===== src/rtl/fsm_mon_pkg.sv =====
// ---------------------------------------------------------------------------
// fsm_mon_pkg
// Shared types for the FSM state monitor: the monitor's own state encoding
// and the width of its debug state output.
// ---------------------------------------------------------------------------
package fsm_mon_pkg;

  localparam int MON_W = 2;

  typedef enum logic [MON_W-1:0] {
    IDLE  = 2'b00,
    TRACK = 2'b01,
    ERROR = 2'b10
  } mon_state_e;

endpackage : fsm_mon_pkg


===== src/rtl/fsm_state_monitor_if.sv =====
// ---------------------------------------------------------------------------
// fsm_state_monitor_if
// Groups the observation inputs and the recorded-result outputs of the
// FSM state monitor.
//   master : drives state_valid/state_in/clear, reads the results
//   slave  : the monitor itself
// Signals:
//   state_valid    sample qualifier
//   state_in       observed state encoding
//   clear          synchronous clear of all recorded information
//   visited        sticky per-encoding visit bits
//   trans_count    saturating transition count
//   illegal_pulse  one-cycle pulse on first illegal sample
//   illegal_sticky held illegal flag
//   stuck          same state held for >= STUCK_LIMIT repeats
//   all_visited    every legal encoding seen
//   mon_state      monitor FSM state (debug)
// ---------------------------------------------------------------------------
interface fsm_state_monitor_if #(
  parameter int STATE_W = 2,
  parameter int CNT_W   = 8
);
  import fsm_mon_pkg::*;

  logic                  state_valid;
  logic [STATE_W-1:0]    state_in;
  logic                  clear;
  logic [2**STATE_W-1:0] visited;
  logic [CNT_W-1:0]      trans_count;
  logic                  illegal_pulse;
  logic                  illegal_sticky;
  logic                  stuck;
  logic                  all_visited;
  logic [MON_W-1:0]      mon_state;

  modport master (
    output state_valid, state_in, clear,
    input  visited, trans_count, illegal_pulse, illegal_sticky,
           stuck, all_visited, mon_state
  );

  modport slave (
    input  state_valid, state_in, clear,
    output visited, trans_count, illegal_pulse, illegal_sticky,
           stuck, all_visited, mon_state
  );

endinterface : fsm_state_monitor_if


===== src/rtl/fsm_state_monitor_sat_counter.sv =====
// ---------------------------------------------------------------------------
// sat_counter
// Up-counter that stops at MAX. clr has priority over inc.
// Ports:
//   clk, rst  clock, async active-high reset
//   clr       synchronous clear to zero
//   inc       increment request
//   count     current value
// ---------------------------------------------------------------------------
module sat_counter #(
  parameter int               WIDTH = 8,
  parameter logic [WIDTH-1:0] MAX   = '1
) (
  input  logic             clk,
  input  logic             rst,
  input  logic             clr,
  input  logic             inc,
  output logic [WIDTH-1:0] count
);

  logic [WIDTH-1:0] r_count;

  always_ff @(posedge clk or posedge rst) begin
    if (rst) begin
      r_count <= '0;
    end else if (clr) begin
      r_count <= '0;
    end else if (inc && (r_count != MAX)) begin
      r_count <= r_count + 1'b1;
    end
  end

  assign count = r_count;

endmodule : sat_counter


===== src/rtl/fsm_state_monitor.sv =====
// ---------------------------------------------------------------------------
// fsm_state_monitor
// Run-time observer for a small encoded FSM. Records visited encodings,
// counts state changes, flags illegal encodings and detects a machine
// that stays in one state too long.
// Ports:
//   clk  clock (rising edge)
//   rst  asynchronous active-high reset
//   bus  fsm_state_monitor_if.slave (samples in, recorded results out)
// ---------------------------------------------------------------------------
module fsm_state_monitor
  import fsm_mon_pkg::*;
#(
  parameter int STATE_W     = 2,
  parameter int NUM_STATES  = 3,
  parameter int STUCK_LIMIT = 16,
  parameter int CNT_W       = 8
) (
  input logic                clk,
  input logic                rst,
  fsm_state_monitor_if.slave bus
);

  localparam int SC_W = $clog2(STUCK_LIMIT + 1);

  mon_state_e            r_mon_state;
  mon_state_e            w_mon_next;
  logic [STATE_W-1:0]    r_prev_state;
  logic [2**STATE_W-1:0] r_visited;
  logic                  r_illegal_pulse;
  logic                  r_illegal_sticky;
  logic                  r_stuck;

  logic                  w_illegal;
  logic                  w_upd_prev;
  logic                  w_upd_visited;
  logic                  w_set_illegal;
  logic                  w_trans_inc;
  logic                  w_stuck_inc;
  logic                  w_stuck_clr;
  logic [CNT_W-1:0]      w_trans_cnt;
  logic [SC_W-1:0]       w_stuck_cnt;

  assign w_illegal = (32'(bus.state_in) >= 32'(NUM_STATES));

  // Next-state and per-cycle update enables. clear overrides everything,
  // so a sample arriving together with clear is discarded.
  always_comb begin
    w_mon_next    = r_mon_state;
    w_upd_prev    = 1'b0;
    w_upd_visited = 1'b0;
    w_set_illegal = 1'b0;
    w_trans_inc   = 1'b0;
    w_stuck_inc   = 1'b0;
    w_stuck_clr   = 1'b0;

    if (bus.clear) begin
      w_mon_next = IDLE;
    end else begin
      case (r_mon_state)
        IDLE: begin
          if (bus.state_valid) begin
            w_upd_prev    = 1'b1;
            w_upd_visited = 1'b1;
            if (w_illegal) begin
              w_mon_next    = ERROR;
              w_set_illegal = 1'b1;
            end else begin
              w_mon_next = TRACK;
            end
          end
        end
        TRACK: begin
          if (bus.state_valid) begin
            w_upd_visited = 1'b1;
            if (w_illegal) begin
              w_mon_next    = ERROR;
              w_set_illegal = 1'b1;
            end else if (bus.state_in != r_prev_state) begin
              w_upd_prev  = 1'b1;
              w_trans_inc = 1'b1;
              w_stuck_clr = 1'b1;
            end else begin
              w_stuck_inc = 1'b1;
            end
          end
        end
        ERROR: begin
          w_mon_next = ERROR;
        end
        // Unused encoding falls into ERROR rather than locking up.
        default: begin
          w_mon_next = ERROR;
        end
      endcase
    end
  end

  always_ff @(posedge clk or posedge rst) begin
    if (rst) begin
      r_mon_state <= IDLE;
    end else begin
      r_mon_state <= w_mon_next;
    end
  end

  always_ff @(posedge clk or posedge rst) begin
    if (rst) begin
      r_prev_state     <= '0;
      r_visited        <= '0;
      r_illegal_pulse  <= 1'b0;
      r_illegal_sticky <= 1'b0;
      r_stuck          <= 1'b0;
    end else if (bus.clear) begin
      r_prev_state     <= '0;
      r_visited        <= '0;
      r_illegal_pulse  <= 1'b0;
      r_illegal_sticky <= 1'b0;
      r_stuck          <= 1'b0;
    end else begin
      r_illegal_pulse <= w_set_illegal;
      if (w_set_illegal) r_illegal_sticky <= 1'b1;
      if (w_upd_prev) r_prev_state <= bus.state_in;
      if (w_upd_visited) r_visited[bus.state_in] <= 1'b1;
      // stuck follows the value the counter takes at this edge
      if (w_stuck_clr) begin
        r_stuck <= 1'b0;
      end else if (w_stuck_inc) begin
        r_stuck <= (w_stuck_cnt >= SC_W'(STUCK_LIMIT - 1));
      end
    end
  end

  sat_counter #(
    .WIDTH (CNT_W),
    .MAX   ({CNT_W{1'b1}})
  ) u_trans_cnt (
    .clk   (clk),
    .rst   (rst),
    .clr   (bus.clear),
    .inc   (w_trans_inc),
    .count (w_trans_cnt)
  );

  sat_counter #(
    .WIDTH (SC_W),
    .MAX   (SC_W'(STUCK_LIMIT))
  ) u_stuck_cnt (
    .clk   (clk),
    .rst   (rst),
    .clr   (bus.clear | w_stuck_clr),
    .inc   (w_stuck_inc),
    .count (w_stuck_cnt)
  );

  assign bus.visited        = r_visited;
  assign bus.trans_count    = w_trans_cnt;
  assign bus.illegal_pulse  = r_illegal_pulse;
  assign bus.illegal_sticky = r_illegal_sticky;
  assign bus.stuck          = r_stuck;
  assign bus.all_visited    = &r_visited[NUM_STATES-1:0];
  assign bus.mon_state      = r_mon_state;

endmodule : fsm_state_monitor


===== src/flat_wrapper.sv =====
// flat-port wrapper written by rule: the top's interface ports become plain ports
module fsm_state_monitor_flat import fsm_mon_pkg::*;
#(
  parameter int STATE_W     = 2,
  parameter int NUM_STATES  = 3,
  parameter int STUCK_LIMIT = 16,
  parameter int CNT_W       = 8
)
  (clk, rst, bus_state_valid, bus_state_in, bus_clear, bus_visited, bus_trans_count, bus_illegal_pulse, bus_illegal_sticky, bus_stuck, bus_all_visited, bus_mon_state);
  fsm_state_monitor_if #(.STATE_W(STATE_W), .CNT_W(CNT_W)) bus_i ();
  input logic clk;
  input logic rst;
  input wire logic [$bits(bus_i.state_valid)-1:0] bus_state_valid;
  input wire logic [$bits(bus_i.state_in)-1:0] bus_state_in;
  input wire logic [$bits(bus_i.clear)-1:0] bus_clear;
  output wire logic [$bits(bus_i.visited)-1:0] bus_visited;
  output wire logic [$bits(bus_i.trans_count)-1:0] bus_trans_count;
  output wire logic [$bits(bus_i.illegal_pulse)-1:0] bus_illegal_pulse;
  output wire logic [$bits(bus_i.illegal_sticky)-1:0] bus_illegal_sticky;
  output wire logic [$bits(bus_i.stuck)-1:0] bus_stuck;
  output wire logic [$bits(bus_i.all_visited)-1:0] bus_all_visited;
  output wire logic [$bits(bus_i.mon_state)-1:0] bus_mon_state;
  assign bus_i.state_valid = bus_state_valid;
  assign bus_i.state_in = bus_state_in;
  assign bus_i.clear = bus_clear;
  assign bus_visited = bus_i.visited;
  assign bus_trans_count = bus_i.trans_count;
  assign bus_illegal_pulse = bus_i.illegal_pulse;
  assign bus_illegal_sticky = bus_i.illegal_sticky;
  assign bus_stuck = bus_i.stuck;
  assign bus_all_visited = bus_i.all_visited;
  assign bus_mon_state = bus_i.mon_state;
  fsm_state_monitor #(.STATE_W(STATE_W), .NUM_STATES(NUM_STATES), .STUCK_LIMIT(STUCK_LIMIT), .CNT_W(CNT_W)) u_core (.clk(clk), .rst(rst), .bus(bus_i));
endmodule

===== config.mk =====
export PLATFORM = asap7
export DESIGN_NAME = fsm_state_monitor_flat
export DESIGN_NICKNAME = d
export VERILOG_FILES = /design/src/rtl/fsm_mon_pkg.sv /design/src/rtl/fsm_state_monitor_if.sv /design/src/rtl/fsm_state_monitor_sat_counter.sv /design/src/rtl/fsm_state_monitor.sv /design/src/flat_wrapper.sv
export SDC_FILE = /design/constraint.sdc
export NUM_CORES = 1
export LEC_CHECK = 0
export BUFFER_PORTS_ARGS = -buffer_cell BUFx2_ASAP7_75t_R
export CAP_MARGIN = 0
export CELL_PAD_IN_SITES_DETAIL_PLACEMENT = 0
export CELL_PAD_IN_SITES_GLOBAL_PLACEMENT = 1
export CORE_ASPECT_RATIO = 1.75
export CORE_MARGIN = 1.2
export CORE_UTILIZATION = 25
export CORNER = TC
export DETAILED_ROUTE_END_ITERATION = 10
export PLACE_DENSITY_LB_ADDON = 0.15
export SYNTH_ARGS = -nofsm -noshare
export SYNTH_HDL_FRONTEND = slang
export SYNTH_SLANG_ARGS = --single-unit

===== constraint.sdc =====
# times in ps, capacitances in fF
create_clock -name clk -period 207 [get_ports clk]
set_input_delay 20.7 -clock clk [delete_from_list [all_inputs] [get_ports clk]]
set_output_delay 20.7 -clock clk [all_outputs]
set_load 10 [all_outputs]

## After elaboration in Yosys (flattened, before gate mapping)

Cells that the tools add are included.

| storage, ports and cells | value |
|---|---|
| register bits | 24 |
| output and inout bits | 18 |
| input port bits | 6 |

| cells by class | value |
|---|---|
| reduce and logical (&&, ||, !) cells | 13 |
| muxes and demuxes | 41 |
| bitwise operators | 2 |
| $add $sub $neg | 2 |
| order comparisons | 4 |
| eq/ne operators | 7 |

Operator list:

| cell | number |
|---|---|
| $mux W1 | 25 |
| $mux W8 | 2 |
| $mux W2 | 7 |
| $mux W5 | 2 |
| $reduce_bool A2 Y1 | 5 |
| $add A8 B1 Y8 const B | 1 |
| $mux W4 | 2 |
| $ne A8 B8 Y1 const B | 1 |
| $ne A3 B3 Y1 const B | 2 |
| $reduce_and A3 Y1 | 2 |
| $add A5 B1 Y5 const B | 1 |
| $ge A5 B4 Y1 const B | 1 |
| $ne A5 B5 Y1 const B | 1 |
| $or A4 B4 Y4 | 1 |
| $pmux W2 S2 | 1 |
| $logic_and A1 B1 Y1 | 3 |
| $lt A2 B3 Y1 const B | 1 |
| $ne A3 B2 Y1 const B | 1 |
| $reduce_bool A3 Y1 | 1 |
| $demux W1 S2 | 1 |
| $eq A2 B1 Y1 const B | 1 |
| $ge A2 B1 Y1 const B | 1 |
| $ge A2 B2 Y1 const B | 1 |
| $logic_not A2 Y1 | 1 |
| 4 further kinds | 4 |

## Longest topological paths before layout

| depth | value |
|---|---|
| word-level depth | 9 |
| depth in mapped cells | 5 |

## Cells and area by module

A second synthesis with hierarchy kept.

| second synthesis, totals | value |
|---|---|
| cell total of the unflattened synthesis | 147 |
| area total of the unflattened synthesis | 20.514 um^2 |

By module, submodules not included:

| module | area an instance (um^2) | sequential area each (um^2) | times used | cells each |
|---|---|---|---|---|
| fsm_state_monitor | 9.842 | 4.170 | 1 | 75 |
| sat_counter (u_core.u_trans_cnt) | 6.255 | 3.033 | 1 | 44 |
| sat_counter (u_core.u_stuck_cnt) | 4.418 | 1.895 | 1 | 28 |

## Worst setup path after synthesis

No wires, ideal clock.

| timing | value |
|---|---|
| kind | flip-flop to flip-flop |
| start | reg u_core.r_mon_state[0], in the netlist u_core.bus.mon_state[0] |
| end | reg u_core.u_trans_cnt.r_count[7], in the netlist u_core.u_trans_cnt.count[7] |
| clock period less this slack | 242.9 ps |
| stages on the path, launching flop included | 5 |
| required time | 186.8 ps |
| library setup time | 20.2 ps |
| setup slack | -35.9 ps |
| data arrival time | 222.7 ps |
| buffers on the path | 0 |
| cells stage by stage | DFFASRHQNx1 -> INVx2 -> AND3x1 -> AND5x1 -> OA21x2 |

| on the way | value |
|---|---|
| longest elaborated chain between the ends | 5 |

RTL lines:

| what | line | RTL |
|---|---|---|
| start, declared | fsm_state_monitor.sv:26 | `mon_state_e r_mon_state;` |
| start signal, assigned | fsm_state_monitor.sv:103 | `r_mon_state <= w_mon_next;` |
| $eq A2 B1 Y1 | fsm_state_monitor.sv:60 | `case (r_mon_state)` |
| $mux W1 | fsm_state_monitor.sv:60 |  |
| $mux W1 | fsm_state_monitor.sv:57 | `if (bus.clear) begin` |
| $logic_and A1 B1 Y1 | fsm_state_monitor_sat_counter.sv:28 | `end else if (inc && (r_count != MAX)) begin` |
| $reduce_bool A2 Y1 (no source line) | - |  |
| end signal, assigned | fsm_state_monitor_sat_counter.sv:29 | `r_count <= r_count + 1'b1;` |
| end, declared | fsm_state_monitor_sat_counter.sv:21 | `logic [WIDTH-1:0] r_count;` |

No other way between the ends.
A chain may end at the register's enable or synchronous reset.

## Worst setup path in the final report

| timing | value |
|---|---|
| start | reg u_core.u_trans_cnt.r_count[3], in the netlist u_core.u_trans_cnt.count[3] |
| end | reg u_core.u_trans_cnt.r_count[5], in the netlist u_core.u_trans_cnt.count[5] |

| on the way | value |
|---|---|
| longest elaborated chain between the ends | 3 |

RTL lines:

| what | line |
|---|---|
| $add A8 B1 Y8 / $ne A8 B8 Y1 (equally long branches) | fsm_state_monitor_sat_counter.sv:29, fsm_state_monitor_sat_counter.sv:28 |
| $mux W8 / $logic_and A1 B1 Y1 (equally long branches) | fsm_state_monitor_sat_counter.sv:28 |
| $mux W8 / $reduce_bool A2 Y1 (equally long branches) | - |

Several ways; a longest one is shown, not always the timed one. The select of a mux whose other input is x is not followed.

==> flow_metrics.tcl <==
set metrics [dict create \
    timing.rr.start "u_core.u_trans_cnt.count[3]" \
    worst_hold_check_path_type "input port to async pin" \
    finalClockSkew_ps 2.57 \
    post-route-drc-count 0 \
    timing.max_cap.violations 0 \
    global_route_wire_length_before_repair_um 869 \
    synth.cell_area_um2 21.6 \
    complex_gate_fraction_of_the_synthesized_area 0.236 \
    cts.htree.levels 1 \
    post_synth_num_cell_types 35 \
    die_area_um2 138 \
    syn_inst 148 \
    route.m3.wl_um 318 \
    path_class "flop to flop" \
    r2r-end "u_core.u_trans_cnt.count[5]" \
    die_height_um 14.7 \
    final_number_of_setup_violating_endpoints 20 \
    clk_transition_reported_paths_ps 29 \
    synth_async_sr_flop_share 1.00 \
    required_ps 248 \
    crit_path_max_fanout 7 \
    ant_nets 0 \
    synth_top_area_cell "DFFASRHQNx1_ASAP7_75t_R" \
    failed_checks "negative setup slack" \
    global_route.usage.total 0.0503 \
    timing_worst_slew_pin_value_ps 123 \
    ys_seq_elements 24 \
    area_share_of_the_leading_cell_type_in_the_synthesized_netlist 0.422 \
    worst_slack_ps -21.6 \
    vdd_drop_max_mv 2.40 \
    timing.final.crit_share 1.10 \
    syn_to_final_growth_pct 57.6 \
    slowest_stage "DFFASRHQNx1_ASAP7_75t_R" \
    timing.critical_path.max_delay_family "simple AND/OR/NAND/NOR gates" \
    largest_family_of_logic_cells_by_synthesized_area "simple AND/OR/NAND/NOR gates" \
    synth.cells.most_frequent "27 x INVx1_ASAP7_75t_R, 24 x DFFASRHQNx1_ASAP7_75t_R, 12 x OA21x2_ASAP7_75t_R" \
    vias_per_cell 5.31 \
    worst_skew_pair.late_latency_ps 55 \
    synth-adder-area-share 0 \
    initialDrtViolationCount 27 \
    area_occupied_by_multi_input_gates_um2 11.6 \
    worstPathBufferInverterCount 1 \
    number_of_global_route_vias_before_repair 1775 \
    total_negative_setup_slack_ps -238 \
    worstPathCellList "OR5x1, BUFx6f, NAND3x1, OA31x2, OA21x2" \
    die_outline_width_um 9.42 \
    finish.instance_area_um2 34.0 \
    final-max-slew-violation-count 0 \
    cpPeakStageDelay_ps 66 \
    postLayoutCoreUtil 0.411 \
    floorplan.io_pins 24 \
    drtPass1Iterations 3 \
    leakage_uw 0.0323 \
    ff_latch_area_um2 9.10 \
    outcome "finished, violations left" \
    fill_cells 439 \
    synthFlopType "DFFASRHQNx1_ASAP7_75t_R" \
    max_freq_ghz 4.37 \
    final_non_filler_cell_total 338 \
    maximum_clock_insertion_buffer_count 2 \
    cellPowerDensity_nw_per_um2 7430 \
    post-route-min-period_ps 229 \
    cts.sinks 24 \
    global_route.overflow_total 0 \
    fin_nets 257 \
    worst_ep_arrival_time_ps 269 \
    layout-drive-gt1-share 0.544 \
    portbufs 23 \
    detail_route.wirelength_um 556 \
    final-hold-violation-count 0 \
    yosysWarnings 1 \
    critPathCaptureType "flop" \
    area_of_placed_instances_um2 29.1 \
    yosys.area_share.xor_xnor 0.0149 \
    r2r.worst_path.cells 5 \
    syn-mean-instance-area_um2 0.146 \
    detailroute.wirelength.m4_um 24 \
    yosys.cell_count.top_type "INVx1_ASAP7_75t_R" \
    cts_inserted_buffers 3 \
    synth_simple_gate_area_share 0.243 \
    floorplan.initialDensity 0.261 \
    ys_top_cells_by_area "DFFASRHQNx1_ASAP7_75t_R 42%, OA21x2_ASAP7_75t_R 5.7%, INVx1_ASAP7_75t_R 5.5%, OA31x2_ASAP7_75t_R 4.1%, AND3x1_ASAP7_75t_R 3.2%" \
    placed_cells_incl_taps 302 \
    regToRegSetupSlack_ps -22 \
    diodes 0 \
    core_region_area_um2 82.8 \
    max_slew_margin 0.615 \
    grt_max_degree 15 \
    num_vias 1796 \
    rsz0062_at_grt "true" \
    fp-row-count 44 \
    clock_tree_from_tritoncts "built" \
    timing.hold.ws_ps 3.41 \
    place.detailed.hpwl_um 408 \
    post_drt_wl_per_cell_um 1.64 \
    worst_setup_start_kind "flop" \
    place_congestion 0.560 \
    route.layer.m2.wl_um 196 \
    clk_root_buffer_cell "BUFx4_ASAP7_75t_R" \
    synth_seq_area_share 0.422 \
]
[cell families (layout without fill, tap and decap cells)]
group,after synthesis,count (layout)
AO/OA/AOI/OAI,39,39
XOR/XNOR,2,2
buffers and inverters,33,110
flip-flops,24,24
other,1,24
AND/OR/NAND/NOR,49,51
[layout by cell type, fill, tap and decap left out, types with 5 or more instances in the layout]
cell,count
DFFASRHQNx1_ASAP7_75t_R,24
TIEHIx1_ASAP7_75t_R,24
OR3x1_ASAP7_75t_R,6
AND3x1_ASAP7_75t_R,6
BUFx2_ASAP7_75t_R,15
OA21x2_ASAP7_75t_R,12
INVx3_ASAP7_75t_R,6
BUFx6f_ASAP7_75t_R,15
OA211x2_ASAP7_75t_R,5
BUFx3_ASAP7_75t_R,46
INVx1_ASAP7_75t_R,19
[metrics by stage]
step	power, uW	setup WS (ps)
after detailed placement	161	-30.0
after global placement	160	-27.3
after global routing	262	-30.7
after floorplan	143	-28.6
final	253	-21.6
after CTS	250	-23.2
[worst register-to-register path, stage by stage (launching register included)]
cell and delay [ps]:
DFFASRHQNx1_ASAP7_75t_R 66, OR5x1_ASAP7_75t_R 53, BUFx6f_ASAP7_75t_R 25, NAND3x1_ASAP7_75t_R 18
OA31x2_ASAP7_75t_R 32, OA21x2_ASAP7_75t_R 21
[worst max-delay path by stage]
stage                                      startpoint                          end  slack [ps]  cells after the start
after floorplan           u_core.u_trans_cnt.count[4]  u_core.u_trans_cnt.count[3]         -29                      5
after detailed placement  u_core.u_trans_cnt.count[5]  u_core.u_trans_cnt.count[3]         -30                      5
after CTS                 u_core.u_trans_cnt.count[6]  u_core.u_trans_cnt.count[3]         -23                      5
after global placement    u_core.u_trans_cnt.count[5]  u_core.u_trans_cnt.count[4]         -27                      5
final                     u_core.u_trans_cnt.count[3]  u_core.u_trans_cnt.count[5]         -22                      5
after global routing      u_core.u_trans_cnt.count[6]  u_core.u_trans_cnt.count[3]         -31                      5
[what timing repair did]
action                                 CTS  global route
endpoints found under the hold margin   14             0
pin swaps                                8             8
setup buffers                           15             9
hold buffers                             6             0
setup endpoints to repair               27            29
gates resized for setup                 51             9
gates cloned                             1             1
[area by class of cell]
type	count	share of cell area
clock buffer	3	0.00901
clock inverter	1	0.00214
inverter	28	0.0437
multi-input combinational	92	0.341
sequential	24	0.268
tap	88	0.0755
tie	24	0.0309
timing repair buffer	78	0.230
[where the power goes]
group | internal (uW) | switching [uW]
clock | 28.6 | 47.8
combinational | 37.7 | 51.6
sequential | 84.5 | 2.42
[metal layers]
layer / global-route usage / vias to the layer above / part of all wire
M3: 0.117 / 56 / 0.57
M7: 0 / - / 0
M5: 0.0172 / 0 / 0.031
M6: 0 / 0 / 0
M4: 0.0104 / 15 / 0.043
M2: 0.0954 / 1021 / 0.35
M1: - / 704 / -
[registers in the layout, summed over array words and instances (netlist names)]
| name | count |
|---|---|
| u_core.bus.mon_state | 2 |
| u_core.bus.visited | 4 |
| u_core.bus.stuck | 1 |
| u_core.bus.illegal_sticky | 1 |
| u_core.bus.illegal_pulse | 1 |
| u_core.u_trans_cnt.count | 8 |
| u_core.u_stuck_cnt.count | 5 |
| u_core.r_prev_state | 2 |
Note: power is estimated with default switching activity, not from simulation.
